[src/rtl/cache_wb_drain_if.sv]
// cache_wb_drain_if
//   Bundles the two buses of the write-buffer drain engine:
//   - FIFO side : fifo_read_data, fifo_empty, fifo_data_num (to drain), fifo_read (from drain)
//   - memory side: mem_req, mem_len, mem_wvalid, mem_waddr, mem_wdata, mem_wlast (from drain),
//                  mem_gnt, mem_wready, mem_done (to drain)
//   modport master : the drain engine
//   modport slave  : the environment (FIFO + memory arbiter)
interface cache_wb_drain_if #(
    parameter int ADDR_WIDTH = 32,
    parameter int DATA_WIDTH = 32,
    parameter int FIFO_DEPTH = 16,
    parameter int BURST_MAX  = 4
);
    localparam int NUM_W = $clog2(FIFO_DEPTH) + 1;
    localparam int LEN_W = $clog2(BURST_MAX) + 1;

    logic [ADDR_WIDTH+DATA_WIDTH-1:0] fifo_read_data;
    logic                             fifo_empty;
    logic [NUM_W-1:0]                 fifo_data_num;
    logic                             fifo_read;

    logic                             mem_req;
    logic [LEN_W-1:0]                 mem_len;
    logic                             mem_gnt;
    logic                             mem_wvalid;
    logic [ADDR_WIDTH-1:0]            mem_waddr;
    logic [DATA_WIDTH-1:0]            mem_wdata;
    logic                             mem_wlast;
    logic                             mem_wready;
    logic                             mem_done;

    modport master (
        input  fifo_read_data, fifo_empty, fifo_data_num,
        input  mem_gnt, mem_wready, mem_done,
        output fifo_read,
        output mem_req, mem_len, mem_wvalid, mem_waddr, mem_wdata, mem_wlast
    );

    modport slave (
        output fifo_read_data, fifo_empty, fifo_data_num,
        output mem_gnt, mem_wready, mem_done,
        input  fifo_read,
        input  mem_req, mem_len, mem_wvalid, mem_waddr, mem_wdata, mem_wlast
    );
endinterface

[src/rtl/cache_wb_drain.sv]
// cache_wb_drain
//   Consumer end of the cache write-buffer FIFO. Pops {addr, data} entries from a
//   first-word-fall-through FIFO and issues them to memory as granted bursts of up to
//   BURST_MAX beats, each closed by a mem_done pulse.
//
//   Ports:
//     clk, rst_n  clock, asynchronous active-low reset
//     soft_rst    synchronous clear (FSM to IDLE, counters cleared)
//     flush       level; allows partial bursts so everything drains
//     bus         cache_wb_drain_if.master (FIFO pop side + memory burst side)
//     busy        FSM not in IDLE
//     idle        FSM in IDLE and FIFO empty
//
//   Optional feature: define CACHE_WB_DRAIN_TIMEOUT_EN to force a partial burst after
//   TIMEOUT idle cycles with a non-empty FIFO and no other start condition.
module cache_wb_drain #(
    parameter int ADDR_WIDTH = 32,
    parameter int DATA_WIDTH = 32,
    parameter int FIFO_DEPTH = 16,
    parameter int BURST_MAX  = 4,
    parameter int TIMEOUT    = 64
) (
    input  logic             clk,
    input  logic             rst_n,
    input  logic             soft_rst,
    input  logic             flush,
    cache_wb_drain_if.master bus,
    output logic             busy,
    output logic             idle
);
    localparam int NUM_W = $clog2(FIFO_DEPTH) + 1;
    localparam int LEN_W = $clog2(BURST_MAX) + 1;

    typedef enum logic [1:0] {S_IDLE, S_REQ, S_DATA, S_WAIT_DONE} state_t;

    state_t           state_q, state_d;
    logic [LEN_W-1:0] len_q, len_d;
    logic [LEN_W-1:0] beat_q, beat_d;
    logic [LEN_W-1:0] start_len;
    logic             full_start, flush_start, tmo_start, start, last_beat;

    // min(occupancy, BURST_MAX) compared at occupancy width; also covers the timeout
    // case, which only fires while occupancy is below BURST_MAX.
    assign start_len   = (bus.fifo_data_num >= NUM_W'(BURST_MAX)) ? LEN_W'(BURST_MAX)
                                                                   : LEN_W'(bus.fifo_data_num);
    assign full_start  = bus.fifo_data_num >= NUM_W'(BURST_MAX);
    assign flush_start = flush && !bus.fifo_empty;
    assign start       = full_start || flush_start || tmo_start;
    assign last_beat   = beat_q == (len_q - LEN_W'(1));

`ifdef CACHE_WB_DRAIN_TIMEOUT_EN
    localparam int TMO_W = $clog2(TIMEOUT + 1);
    logic [TMO_W-1:0] tmo_q, tmo_d;

    assign tmo_start = (state_q == S_IDLE) && !bus.fifo_empty && (tmo_q == TMO_W'(TIMEOUT));
    // Counts only idle, non-empty cycles that are not already starting a burst;
    // anything else (start, empty, busy) holds it at zero.
    assign tmo_d = ((state_q == S_IDLE) && !bus.fifo_empty && !full_start && !flush_start && !tmo_start)
                   ? tmo_q + TMO_W'(1) : '0;

    always_ff @(posedge clk or negedge rst_n) begin
        if (!rst_n)        tmo_q <= '0;
        else if (soft_rst) tmo_q <= '0;
        else               tmo_q <= tmo_d;
    end
`else
    // Without the timeout feature a partial burst never starts on its own.
    assign tmo_start = (TIMEOUT < 0);
`endif

    // State register
    always_ff @(posedge clk or negedge rst_n) begin
        if (!rst_n) begin
            state_q <= S_IDLE;
            len_q   <= '0;
            beat_q  <= '0;
        end else if (soft_rst) begin
            state_q <= S_IDLE;
            len_q   <= '0;
            beat_q  <= '0;
        end else begin
            state_q <= state_d;
            len_q   <= len_d;
            beat_q  <= beat_d;
        end
    end

    // Next-state logic
    always_comb begin
        state_d = state_q;
        len_d   = len_q;
        beat_d  = beat_q;
        case (state_q)
            S_IDLE: begin
                if (start) begin
                    len_d   = start_len;
                    state_d = S_REQ;
                end
            end
            S_REQ: begin
                if (bus.mem_gnt) begin
                    beat_d  = '0;
                    state_d = S_DATA;
                end
            end
            S_DATA: begin
                if (bus.mem_wready) begin
                    beat_d = beat_q + LEN_W'(1);
                    if (last_beat) state_d = S_WAIT_DONE;
                end
            end
            S_WAIT_DONE: begin
                // mem_done is only honoured here; pulses in other states are ignored.
                if (bus.mem_done) state_d = S_IDLE;
            end
            default: state_d = S_IDLE;
        endcase
    end

    // Outputs: all driven from state, so soft_rst takes effect the cycle after it is seen.
    always_comb begin
        bus.fifo_read  = 1'b0;
        bus.mem_req    = 1'b0;
        bus.mem_len    = '0;
        bus.mem_wvalid = 1'b0;
        bus.mem_waddr  = '0;
        bus.mem_wdata  = '0;
        bus.mem_wlast  = 1'b0;
        case (state_q)
            S_REQ: begin
                bus.mem_req = 1'b1;
                bus.mem_len = len_q;
            end
            S_DATA: begin
                bus.mem_wvalid = 1'b1;
                bus.mem_waddr  = bus.fifo_read_data[ADDR_WIDTH+DATA_WIDTH-1:DATA_WIDTH];
                bus.mem_wdata  = bus.fifo_read_data[DATA_WIDTH-1:0];
                bus.mem_wlast  = last_beat;
                // Safe without checking fifo_empty: len never exceeds occupancy at latch.
                bus.fifo_read  = bus.mem_wready;
            end
            default: ;
        endcase
    end

    assign busy = state_q != S_IDLE;
    assign idle = (state_q == S_IDLE) && bus.fifo_empty;
endmodule
[src/flat_wrapper.sv]
// flat-port wrapper written by rule: the top's interface ports become plain ports
module cache_wb_drain_flat 
#(
    parameter int ADDR_WIDTH = 32,
    parameter int DATA_WIDTH = 32,
    parameter int FIFO_DEPTH = 16,
    parameter int BURST_MAX  = 4,
    parameter int TIMEOUT    = 64
)
  (clk, rst_n, soft_rst, flush, busy, idle, bus_fifo_read_data, bus_fifo_empty, bus_fifo_data_num, bus_mem_gnt, bus_mem_wready, bus_mem_done, bus_fifo_read, bus_mem_req, bus_mem_len, bus_mem_wvalid, bus_mem_waddr, bus_mem_wdata, bus_mem_wlast);
  cache_wb_drain_if #(.ADDR_WIDTH(ADDR_WIDTH), .DATA_WIDTH(DATA_WIDTH), .FIFO_DEPTH(FIFO_DEPTH), .BURST_MAX(BURST_MAX)) bus_i ();
  input  logic clk;
  input  logic rst_n;
  input  logic soft_rst;
  input  logic flush;
  output logic busy;
  output logic idle;
  input wire logic [$bits(bus_i.fifo_read_data)-1:0] bus_fifo_read_data;
  input wire logic [$bits(bus_i.fifo_empty)-1:0] bus_fifo_empty;
  input wire logic [$bits(bus_i.fifo_data_num)-1:0] bus_fifo_data_num;
  input wire logic [$bits(bus_i.mem_gnt)-1:0] bus_mem_gnt;
  input wire logic [$bits(bus_i.mem_wready)-1:0] bus_mem_wready;
  input wire logic [$bits(bus_i.mem_done)-1:0] bus_mem_done;
  output wire logic [$bits(bus_i.fifo_read)-1:0] bus_fifo_read;
  output wire logic [$bits(bus_i.mem_req)-1:0] bus_mem_req;
  output wire logic [$bits(bus_i.mem_len)-1:0] bus_mem_len;
  output wire logic [$bits(bus_i.mem_wvalid)-1:0] bus_mem_wvalid;
  output wire logic [$bits(bus_i.mem_waddr)-1:0] bus_mem_waddr;
  output wire logic [$bits(bus_i.mem_wdata)-1:0] bus_mem_wdata;
  output wire logic [$bits(bus_i.mem_wlast)-1:0] bus_mem_wlast;
  assign bus_i.fifo_read_data = bus_fifo_read_data;
  assign bus_i.fifo_empty = bus_fifo_empty;
  assign bus_i.fifo_data_num = bus_fifo_data_num;
  assign bus_i.mem_gnt = bus_mem_gnt;
  assign bus_i.mem_wready = bus_mem_wready;
  assign bus_i.mem_done = bus_mem_done;
  assign bus_fifo_read = bus_i.fifo_read;
  assign bus_mem_req = bus_i.mem_req;
  assign bus_mem_len = bus_i.mem_len;
  assign bus_mem_wvalid = bus_i.mem_wvalid;
  assign bus_mem_waddr = bus_i.mem_waddr;
  assign bus_mem_wdata = bus_i.mem_wdata;
  assign bus_mem_wlast = bus_i.mem_wlast;
  cache_wb_drain #(.ADDR_WIDTH(ADDR_WIDTH), .DATA_WIDTH(DATA_WIDTH), .FIFO_DEPTH(FIFO_DEPTH), .BURST_MAX(BURST_MAX), .TIMEOUT(TIMEOUT)) u_core (.clk(clk), .rst_n(rst_n), .soft_rst(soft_rst), .flush(flush), .bus(bus_i), .busy(busy), .idle(idle));
endmodule
[config.mk]
export PLATFORM = ihp-sg13g2
export DESIGN_NAME = cache_wb_drain_flat
export DESIGN_NICKNAME = d
export VERILOG_FILES = /design/src/rtl/cache_wb_drain_if.sv /design/src/rtl/cache_wb_drain.sv /design/src/flat_wrapper.sv
export SDC_FILE = /design/constraint.sdc
export NUM_CORES = 1
export LEC_CHECK = 0
export ABC_CLOCK_PERIOD_IN_PS = 1500
export BUFFER_PORTS_ARGS = -buffer_cell sg13g2_buf_2
export CORE_UTILIZATION = 35
export DETAILED_ROUTE_END_ITERATION = 7
export PLACE_DENSITY = 0.87
export SYNTH_ARGS = -nofsm -noshare
export SYNTH_HDL_FRONTEND = slang
export SYNTH_SLANG_ARGS = --single-unit
[constraint.sdc]
create_clock -name clk -period 1.5 [get_ports clk]
set_input_delay 0.3 -clock clk [delete_from_list [all_inputs] [get_ports clk]]
set_output_delay 0.3 -clock clk [all_outputs]
set_load 0.01 [all_outputs]
==> Word-level counts from Yosys, hierarchy flattened <==
Index checks and enable logic that the tools add are counted.
{ "word_totals": {"reg_bits": 8, "inputBits": 77, "out_inout_bits": 73, "elab_cells": 49} }
{ "op_classes": {"n_addsub": 2, "n_lt_le_gt_ge": 1, "eq_ne": 9, "mux": 22, "n_reduce_logical": 12} }
{ "ops": {"columns": ["operator", "count"], "rows": [
  ["2-to-1 mux 32 bit", 2],
  ["2-to-1 mux 3 bit", 8],
  ["2-to-1 mux 2 bit", 6],
  ["inequality test 3 bit (second input constant)", 3],
  ["one-hot mux 2 bit (4 select lines)", 1],
  ["inequality test 3 x 2 -> 1 bit (second input constant)", 2],
  ["one-hot mux 3 bit (2 select lines)", 1],
  ["nonzero test 2 bit", 3],
  ["greater-or-equal comparator 5 x 3 -> 1 bit (second input constant)", 1],
  ["AND reduction 5 bit", 1],
  ["== test 2 bit (second input constant)", 2],
  ["2-to-1 mux 1 bit", 4],
  ["adder 3 x 1 -> 3 bit (second input constant)", 1],
  ["== test 3 bit", 1],
  ["AND reduction 3 bit", 1],
  ["nonzero test 3 bit", 1],
  ["subtractor 3 x 1 -> 3 bit (second input constant)", 1],
  ["== test 2 x 1 -> 1 bit (second input constant)", 1],
  ["logical AND 1 bit", 2],
  ["zero test 2 bit", 1],
  ["AND reduction 2 bit", 1],
  ["zero test 1 bit", 1],
  ["logical OR 1 bit", 1]
]} }

==> Longest topological paths before layout <==
Gate-level depths: netlist of the first run.
{ "depth": {"ltp_word": 6, "depth_mapped": 5, "depth_no_buf": 4} }

==> Least setup slack after synthesis of the first run <==
OpenSTA, ideal clock, no wires.
{ "synth_path": {"kind": "reg-to-output", "from": "register u_core.state_q[1]", "to": "output port bus_mem_waddr[10]", "arrival_ns": 0.723, "slack_ns": 0.477, "path_stages_with_launch": 6, "path_buffers": 3, "path_cell_list": "dfrbpq_1 buf_8 nor2b_2 buf_2 buf_2 and2_1"} }
{ "synth_between": {"elab_chain_cells": 2} }
{ "synth_lines": {"columns": ["element", "line_no", "source"], "rows": [
  ["start: declaration", "cache_wb_drain.sv:36", "state_t state_q, state_d;"],
  ["start signal: assignment", "cache_wb_drain.sv:82", "state_q <= state_d;"],
  ["== test 2 bit", "cache_wb_drain.sv:129", "case (state_q)"],
  ["2-to-1 mux 32 bit", "cache_wb_drain.sv:129", null],
  ["end: declaration", "flat_wrapper.sv:28", "output wire logic [$bits(bus_i.mem_waddr)-1:0] bus_mem_waddr;"]
]} }
Every way passes these cells.

==> Worst setup path in the final report of the first run <==
{ "layout_path": {"from": "register u_core.state_q[1]", "to": "output port bus_mem_waddr[18]"} }
The elaborated chain is that of the path after synthesis.

==> results of run 1 <==
registers in the layout (all words and copies together), names as in the netlist:
signal	cells
u_core.len_q	3
u_core.beat_q	3
u_core.state_q	2
per-layer routing:
metal   wire, um  vias up  part of all wire  GRT usage
Metal1         -      753                 -          -
Metal2      4130      616              0.56      0.246
Metal3      3150       14              0.43      0.139
Metal4        55        0            0.0075          0
Metal5         0        -                 0          0
report_power, final:
part	switching [W]	total, W	internal, W
clock	0.0000427	0.0000822	0.0000394
combinational	0.000115	0.000251	0.000136
sequential	0.00000436	0.000304	0.000300
total	0.000162	0.000637	0.000475
kinds of logic after synthesis:
group                     count (synthesis)
AOI/OAI and AO/OA                        12
xor gates and xnor gates                  3
buffers and inverters                    13
DFF                                       8
and+or+nand+nor                         101
final timing paths:
path                                                end  slack [ps]  cells past startpoint
max in group asynchronous   u_core.len_q[2]$_DFFE_PN0P_        1080                      1
min in group asynchronous  u_core.beat_q[0]$_DFFE_PN0P_         400                      1
hold / removal             u_core.beat_q[2]$_DFFE_PN0P_         280                      2
setup / recovery                      bus_mem_waddr[18]         150                      5
hold reg to reg             u_core.len_q[2]$_DFFE_PN0P_         340                      2
setup reg to reg           u_core.beat_q[1]$_DFFE_PN0P_         520                      5
stage by stage:
stage	hold WS (ps)	utilization	worst slack [ps]	std cells	cell area, um^2
finish	280	0.690	152	293	2980
global route	269	0.690	21.7	293	2980
floorplan	299	-	477	137	1600
CTS	278	0.690	138	293	2980
global placement	319	0.684	335	290	2950
detailed placement	322	0.684	322	290	2950
final cells by class:
cell class | instances | share of cell area
clock buffers | 3 | 0.00914
repair buffers | 164 | 0.490
multi-input cells | 116 | 0.365
flip-flops and latches | 8 | 0.132
inverters | 2 | 0.00365
cells in the final DEF (no fill, tap or decap):
cell type,instances
nand3_1,3
or2_1,1
a21oi_1,2
a221oi_1,2
or3_1,1
xor2_1,2
nor2_1,5
a22oi_1,3
buf_2,152
nand4_1,1
inv_1,2
nand3b_1,1
nor2b_1,4
nor4_1,3
nor3_1,1
xnor2_1,1
a21o_1,1
o21ai_1,4
and2_1,71
buf_1,15
nor2b_2,1
nand2_1,5
dfrbpq_1,8
nand2b_1,4
==> metrics.md, run 1 <==
| Metric | Value |
|---|---|
| Outcome | complete, no violations |
| GRT Util Overall | 0.0927 |
| DRC | 0 |
| Power, Total | 0.000637 W |
| CP arrival | 1050 ps |
| Resized Gates After CTS | 0 |
| Xor/xnor share of the synthesized area | 0.0272 |
| Critical register-to-register path startpoint | u_core.state_q[1]$_DFFE_PN0P_ |
| WL final | 7330 um |
| Core Footprint | 4320 um^2 |
| DP HPWL | 6700 um |
| Crit Path Class | flop to output pin |
| Worst skew pair latency | 150 ps |
| # hold bufs at CTS | 0 |
| Full die area | 10500 um^2 |
| Pwr Density | 214 nW/um^2 |
| Yosys top cell by area | and2_1 |
| Achievable frequency | 742 MHz |
| Crit path buf inv count | 3 |
| Setup crit start | u_core.state_q[1]$_DFFE_PN0P_ |
| CTS Buffer Depth | 2 |
| Vias after detailed routing | 1383 |
| Gr ovfl total | 0 |
| Largest family of logic cells by synthesized area | simple AND/OR/NAND/NOR gates |
| Post-synthesis compound-gate area fraction | 0.0804 |
| Row Count | 17 |
| First-pass GRT wire length | 10400 um |
| Post-Syn Nets | 214 |
| Io pins | 150 |
| Final Hold Viols | 0 |
| Minimum clock period | 1350 ps |
| Maximum net fanout on the critical path | 8 |
| Most used cell, CP | buf_1 |
| Mapped cell area | 1600 um^2 |
| Vias in the first global route | 1388 |
| Top-count cell post-synth | and2_1 |
| Worst path top cell family by delay | buffers and inverters |
| Max stage delay cell, worst path | dfrbpq_1 |
| Synth top cells by count | and2_1, dfrbpq_1, buf_2, nand2_1, nor2_1 |
| Share of layout cells above drive strength 1 | 0.522 |
| Top FF cell, synth | dfrbpq_1 |
| CTS sink count | 8 |
| Router iterations before antenna repair | 4 |
| Crit-path max cell delay | 180 ps |
| Setup TNS | 0 ps |
| CTS root buf | buf_2 |
| Seq/Total Area, Yosys | 0.245 |
| Synth cell types | 25 |
| Final Max Tran Viols | 0 |
| Synth warn | 1 |
| Avg Vias per Cell | 4.72 |
| Area occupied by multi-input gates | 1090 um^2 |
| CP cell instances | nor2b_2 -> buf_1 -> buf_1 -> and2_1 -> buf_2 |
| Yosys reg bits | 8 |
| Syn avg cell area | 11.7 um^2 |
| Pin count of the biggest net entering global routing | 9 |
| WL/cell | 25.0 um |
| Tapcells | 0 |
| Max-fanout violation count | 0 |
| Worst slew pin tran | 198 ps |
| Top-area cell type share of the netlist area | 0.403 |
| CP Capture Type | output pin |
| Initial Utilization | 0.371 |
| GP Congestion | 0.650 |
| CTS buffer count | 3 |
| Critical Path Start Type | flop |
| LEAKAGE | 108 nW |
| Filler Cell Count | 231 |
| Period utilization | 0.899 |
| Nets | 372 |
| Clock Skews | 1.24 ps |
| Worst vdd ir | 2.53 mV |
| Fraction of synthesized area in multiplexers | 0 |
| Synth area leaders | and2_1, dfrbpq_1, buf_2 |
| Tightest Hold Check Type | primary input to flop |
| Worst Hold Launch | soft_rst |
| Die Ht | 103 um |
| Crit path required time | 1200 ps |
| Number of buffers added on ports | 149 |
| Post-route ant nets | 0 |
| Diodes inserted | 0 |
| TritonCTS clock tree | built |
| Clk pin slew, worst setup/hold paths | 40 ps |
| Post-CTS repair timing setup buffer count | 0 |
| Simple-gate share of the synthesized area | 0.573 |
| Finish-stage setup viols | 0 |
| Slew HR | 0.921 |
| Reg area | 392 um^2 |
| Die width | 103 um |
| Max_cap viols | 0 |
| Initial drt markers | 44 |
| Layout overhead on the synthesized area | 86.2% |
| # H-tree levels | 1 |
| Mapped Cells | 137 |
| Initial antenna violation count | 0 |
| RSZ-0062 raised after global routing | no |
(Power assumes the default switching activity.)
==> run 2, diff against run 1 <==
Settings changed: RECOVER_POWER set to 25, SLEW_MARGIN set to 20.
==> run 2 against run 1 <==
Critical path depth stayed put. Die area stayed put. Utilization is 0.29 points lower. Cell area is 0.43% lower. Sequential power hardly changed. Highest routed layer unchanged. Via count is 0.51% higher. Largest power group unchanged. Clock power is 0.5% lower. Critical endpoint is now bus_mem_wdata[14]. Flip-flop and latch count stayed put. Largest cell class unchanged.
==> metrics.md, run 2 (synthesis results as in run 1) <==
| Metric | Value |
|---|---|
| Max_cap viols | 0 (unchanged) |
| DP HPWL | 6700 um (unchanged) |
| CTS sink count | 8 (unchanged) |
| Commonest non-fill, non-tap cell in the layout | buf_2 |
| Gr ovfl total | 0 (unchanged) |
| # H-tree levels | 1 (unchanged) |
| Avg Vias per Cell | 4.74 (+0.51%) |
| Resized Gates After CTS | 0 (unchanged) |
| Maximum net fanout on the critical path | 8 (unchanged) |
| Share of layout cells above drive strength 1 | 0.498 (-0.0239) |
| # hold bufs at CTS | 0 (unchanged) |
| Die Ht | 103 um (unchanged) |
| Die width | 103 um (unchanged) |
| CTS root buf | buf_2 |
| Vias after detailed routing | 1390 (+0.51%) |
| Crit-path max cell delay | 180 ps (about the same) |
| Final Max Tran Viols | 0 (unchanged) |
| TritonCTS clock tree | built |
| Finish-stage setup viols | 0 (unchanged) |
| CP Capture Type | output pin |
| Clock Skews | 1.03 ps (-0.214 ps) |
| CTS buffer count | 3 (unchanged) |
| Row Count | 17 (unchanged) |
| Pwr Density | 214 nW/um^2 (about the same) |
| RSZ-0062 raised after global routing | no |
| Initial Utilization | 0.371 (unchanged) |
| Layout overhead on the synthesized area | 85.4% |
| Nets | 372 (unchanged) |
| Setup TNS | 0 ps (unchanged) |
| Worst vdd ir | 2.58 mV (+1.9%) |
| LEAKAGE | 107 nW (-0.17%) |
| Most frequent cells in the layout | buf_2, and2_1, buf_1, dfrbpq_1 |
| Period utilization | 0.897 (-0.00167) |
| Minimum clock period | 1350 ps (-2.51 ps) |
| Util after Layout | 0.687 (-0.00294) |
| GRT Util Overall | 0.0927 (unchanged) |
| Diodes inserted | 0 (unchanged) |
| Slew HR | 0.912 (-0.00923) |
| Final Hold Viols | 0 (unchanged) |
| CP arrival | 1050 ps (about the same) |
| Worst skew pair latency | 150 ps (about the same) |
| Max stage delay cell, worst path | dfrbpq_1 |
| Reg area | 392 um^2 (unchanged) |
| Achievable frequency | 743 MHz (+0.19%) |
| GP Congestion | 0.650 (unchanged) |
| WL final | 7350 um (+0.26%) |
| Initial drt markers | 47 (+6.8%) |
| Tapcells | 0 (unchanged) |
| Crit path required time | 1200 ps (about the same) |
| Router iterations before antenna repair | 4 (unchanged) |
| Vias in the first global route | 1388 (unchanged) |
| CTS Buffer Depth | 2 (unchanged) |
| Full die area | 10500 um^2 (unchanged) |
| Design area | 2970 um^2 (-0.43%) |
| Core Footprint | 4320 um^2 (unchanged) |
| Io pins | 150 (unchanged) |
| Max-fanout violation count | 0 (unchanged) |
| Filler Cell Count | 235 (+1.7%) |
| Post-route ant nets | 0 (unchanged) |
| Number of buffers added on ports | 149 (unchanged) |
| Crit Path Class | flop to output pin |
| Pin count of the biggest net entering global routing | 9 (unchanged) |
| Critical Path Start Type | flop |
| Biggest regs | u_core.beat_q (3), u_core.len_q (3), u_core.state_q (2) |
| Clk pin slew, worst setup/hold paths | 40 ps (about the same) |
| Tightest Hold Check Type | primary input to flop |
| Initial antenna violation count | 0 (unchanged) |
| CP cell instances | nor2b_2 -> buf_1 -> buf_1 -> and2_1 -> buf_2 |
| Outcome | complete, no violations |
| Worst slew pin tran | 221 ps (+23.1 ps) |
| Post-CTS repair timing setup buffer count | 0 (unchanged) |
| WL/cell | 25.1 um (+0.26%) |
| First-pass GRT wire length | 10400 um (unchanged) |
| Area occupied by multi-input gates | 1090 um^2 (unchanged) |
| DRC | 0 (unchanged) |
| Most used cell, CP | buf_1 |
| Post-place instance area | 2950 um^2 (unchanged) |
==> run 2: report_power, final <==
part           switching (W)   total, W  internal [W]
logic               0.000115   0.000249      0.000134
registers         0.00000446   0.000304      0.000300
clock network      0.0000423  0.0000818     0.0000394
total               0.000162   0.000635      0.000473
==> run 2: through the flow <==
step                hold WS (ps)  cells  setup slack (ps)  total power [W]
detailed placement           322    290               322         0.000559
global route                 269    293              21.7         0.000673
floorplan                    299    137               477         0.000419
CTS                          278    293               138         0.000643
global placement             319    290               335         0.000555
finish                       281    293               154         0.000635
==> run 2: path summary, 6_finish.rpt <==
check,to,slack (ps),start,depth (start not counted)
worst max-delay path,bus_mem_wdata[14],150,u_core.state_q[1]$_DFFE_PN0P_,5
worst min-delay path,u_core.beat_q[2]$_DFFE_PN0P_,280,soft_rst,2
worst max register to register,u_core.beat_q[1]$_DFFE_PN0P_,520,u_core.state_q[1]$_DFFE_PN0P_,5
worst min register to register,u_core.len_q[2]$_DFFE_PN0P_,340,u_core.len_q[2]$_DFFE_PN0P_,2
max in group asynchronous,u_core.len_q[2]$_DFFE_PN0P_,980,rst_n,1
min in group asynchronous,u_core.beat_q[0]$_DFFE_PN0P_,500,rst_n,1
==> run 2: critical path, delay by kind of cell, from the launching register on <==
family | cells | cell delay (ps)
buffers and inverters | 3 | 430
flip-flops | 1 | 180
AND/OR/NAND/NOR | 2 | 290
==> run 2: layer usage <==
layer | GRT usage | wire, um | vias up
Metal1 | - | - | 753
Metal2 | 0.246 | 4160 | 621
Metal3 | 0.139 | 3150 | 16
Metal4 | 0 | 45 | 0
Metal5 | 0 | 0 | -
==> run 2: area by class of cell <==
| class | count | area share |
|---|---|---|
| inverter | 2 | 0.00367 |
| clock buffer | 3 | 0.00917 |
| sequential | 8 | 0.132 |
| timing repair buffer | 164 | 0.488 |
| multi-input combinational | 116 | 0.367 |
==> run 3, diff against run 2 <==
Settings changed: ABC_CLOCK_PERIOD_IN_PS 1500 to 1100, CORE_UTILIZATION 35 to 29, PLACE_DENSITY 0.87 to 0.77.
Clock period 1.5 ns to 1.1 ns, I/O delays scaled along.
==> run 3 against run 2 <==
The flow now finishes with violations (setup timing). Wire length up 1.6%. Highest routed layer unchanged. Utilization down 4.4 points. Flip-flop and latch count unchanged. Count of clock-buffer cells in the layout unchanged.
==> metrics.md, run 3 (synthesis results as in run 1) <==
| Metric | Value |
|---|---|
| CP arrival | 890 ps (-160 ps) |
| Cells after DPL | 293 (+1.0%) |
| Core Footprint | 5310 um^2 (+23%) |
| Crit path required time | 880 ps (-320 ps) |
| # H-tree levels | 1 (unchanged) |
| Vias in the first global route | 1452 (+4.6%) |
| Worst vdd ir | 3.37 mV (+30%) |
| CTS sink count | 8 (unchanged) |
| CP cell instances | xnor2_1 -> and2_1 -> a221oi_1 -> nor2b_1 -> buf_2 |
| Avg Vias per Cell | 4.76 (+0.28%) |
| Io pins | 150 (unchanged) |
| Hold EP | u_core.beat_q[1]$_DFFE_PN0P_ |
| Reg2Reg Setup Slack | 120 ps (-400 ps) |
| Row Count | 19 (+2) |
| Max_cap viols | 0 (unchanged) |
| Worst path top cell family by delay | flip-flops |
| Initial antenna violation count | 0 (unchanged) |
| CTS Buffer Depth | 2 (unchanged) |
| Number of buffers added on ports | 149 (unchanged) |
| Max stage delay cell, worst path | dfrbpq_2 |
| Filler Cell Count | 291 (+24%) |
| GRT Util Overall | 0.0795 (-0.0132) |
| # hold bufs at CTS | 0 (unchanged) |
| TritonCTS clock tree | built |
| Tapcells | 0 (unchanged) |
| Worst reg-to-reg path cell count | 5 (unchanged) |
| Worst skew pair latency | 170 ps (+20 ps) |
| Final Hold Viols | 0 (unchanged) |
| Commonest non-fill, non-tap cell in the layout | buf_2 |
| Pin count of the biggest net entering global routing | 9 (unchanged) |
| Post-route insts no fill | 301 (+2.7%) |
| GP Congestion | 0.638 (-1.8%) |
| Achievable frequency | 899 MHz |
| CTS buffer count | 3 (unchanged) |
| Critical Path Start Type | flop |
| CP Capture Type | output pin |
| Nets | 380 (+2.2%) |
| Worst slew pin tran | 229 ps (+8.40 ps) |
| Gr ovfl total | 0 (unchanged) |
| Period utilization | 1.01 |
| Diodes inserted | 0 (unchanged) |
| Share of layout cells above drive strength 1 | 0.578 (+0.0798) |
| Maximum net fanout on the critical path | 3 (-5) |
| Outcome | finished with violations |
| Post-route ant nets | 0 (unchanged) |
| Clock Skews | 0.609 ps (-0.416 ps) |
| Vias after detailed routing | 1432 (+3.0%) |
| WHS Path Cells | 2 (unchanged) |
| Worst Hold Launch | soft_rst |
| Clk pin slew, worst setup/hold paths | 40 ps (about the same) |
| First-pass GRT wire length | 10400 um (-0.69%) |
| Crit Path Class | flop to output pin |
| LEAKAGE | 153 nW (+42%) |
| Initial Utilization | 0.301 (-0.0692) |
| Slack of the critical path | -12.0 ps (-166 ps) |
| DRC | 0 (unchanged) |
| Slew HR | 0.909 (-0.00335) |
| CTS root buf | buf_4 |
| Most frequent cells in the layout | buf_2, and2_1, buf_1, buf_8 |
| Biggest regs | u_core.beat_q (3), u_core.len_q (3), u_core.state_q (2) |
| Crit path buf inv count | 1 (-2) |
| RSZ-0062 raised after global routing | yes |
| Finish-stage setup viols | 2 (+2) |
| DP HPWL | 6430 um (-4.1%) |
| WL/cell | 24.8 um (-1.1%) |
| Initial drt markers | 63 (+34%) |
| Full die area | 11900 um^2 (+13%) |
| Worst hold slack | 210 ps (-71.0 ps) |
| Pwr Density | 302 nW/um^2 (+41%) |
| Die width | 109 um (+6.5%) |
| Minimum clock period | 1110 ps |
| Max-fanout violation count | 0 (unchanged) |
| Violated checks | setup timing |
| Layout overhead on the synthesized area | 113% |
| Die Ht | 109 um (+6.5%) |
| WL final | 7470 um (+1.6%) |
| Tightest Hold Check Type | primary input to flop |
| Final Max Tran Viols | 0 (unchanged) |
| Crit-path max cell delay | 190 ps (about the same) |
| Critical register-to-register path startpoint | u_core.state_q[1]$_DFFE_PN0P_ |
| Router iterations before antenna repair | 4 (unchanged) |
| Reg-to-Reg End | u_core.beat_q[2]$_DFFE_PN0P_ |
## run 3: cell count changes in the layout (fill, tap and decap cells not counted), sizes merged
cell  delta
buf      +8
## run 3: per-layer routing
layer / wire length, um / vias up / share of wire / track usage
Metal5: 0 / - / 0 / 0
Metal4: 199 / 0 / 0.027 / 0.00161
Metal3: 3140 / 31 / 0.42 / 0.122
Metal2: 4120 / 631 / 0.55 / 0.207
Metal1: - / 770 / - / -
## run 3: cell type report
class | instances | area [um^2] | area share
multi-input combinational | 116 | 1100 | 0.321
timing repair buffer | 172 | 1860 | 0.545
clock buffer | 3 | 43.5 | 0.0128
inverter | 2 | 10.9 | 0.00319
sequential | 8 | 403 | 0.118
## run 3: worst register-to-register path, stage by stage (launching register included)
cell and delay, ps:
dfrbpq_1 180, buf_1 170, nand4_1 160, xor2_1 140, o21ai_1 110, nor2b_1 110
## run 3: worst max-delay path by stage
stage	start	to	cells past startpoint
2_1_floorplan	u_core.state_q[1]$_DFFE_PN0P_	bus_mem_waddr[10]	5
3_3_place_gp	u_core.state_q[1]$_DFFE_PN0P_	bus_mem_waddr[13]	5
3_5_place_dp	bus_fifo_data_num[4]	u_core.len_q[0]$_DFFE_PN0P_	5
4_1_cts	u_core.beat_q[2]$_DFFE_PN0P_	bus_mem_wlast	5
5_1_grt	u_core.beat_q[2]$_DFFE_PN0P_	bus_mem_wlast	5
6_report	u_core.beat_q[2]$_DFFE_PN0P_	bus_mem_wlast	5
## run 3: per-stage QoR
step	cell area (um^2)	setup WS [ps]	power, W	util	TNS [ps]
6_report	3410	-12.0	0.00103	0.643	-16.5
4_1_cts	3110	-14.5	0.000957	0.586	-14.5
5_1_grt	3410	-81.8	0.00108	0.643	-1490
3_5_place_dp	3010	109	0.000774	0.566	0
3_3_place_gp	3010	137	0.000768	0.566	0
2_1_floorplan	1600	157	0.000572	-	0
## run 3: power by group
part / internal [W] / total (W) / switching, W
registers: 0.000413 / 0.000423 / 0.00000967
logic: 0.000267 / 0.000439 / 0.000172
clock network: 0.0000997 / 0.000170 / 0.0000697
## run 3: timing repair
action,CTS,global route
resized for setup,15,27
pin swaps,2,65
setup endpoints to repair,50,67
setup buffers,3,2
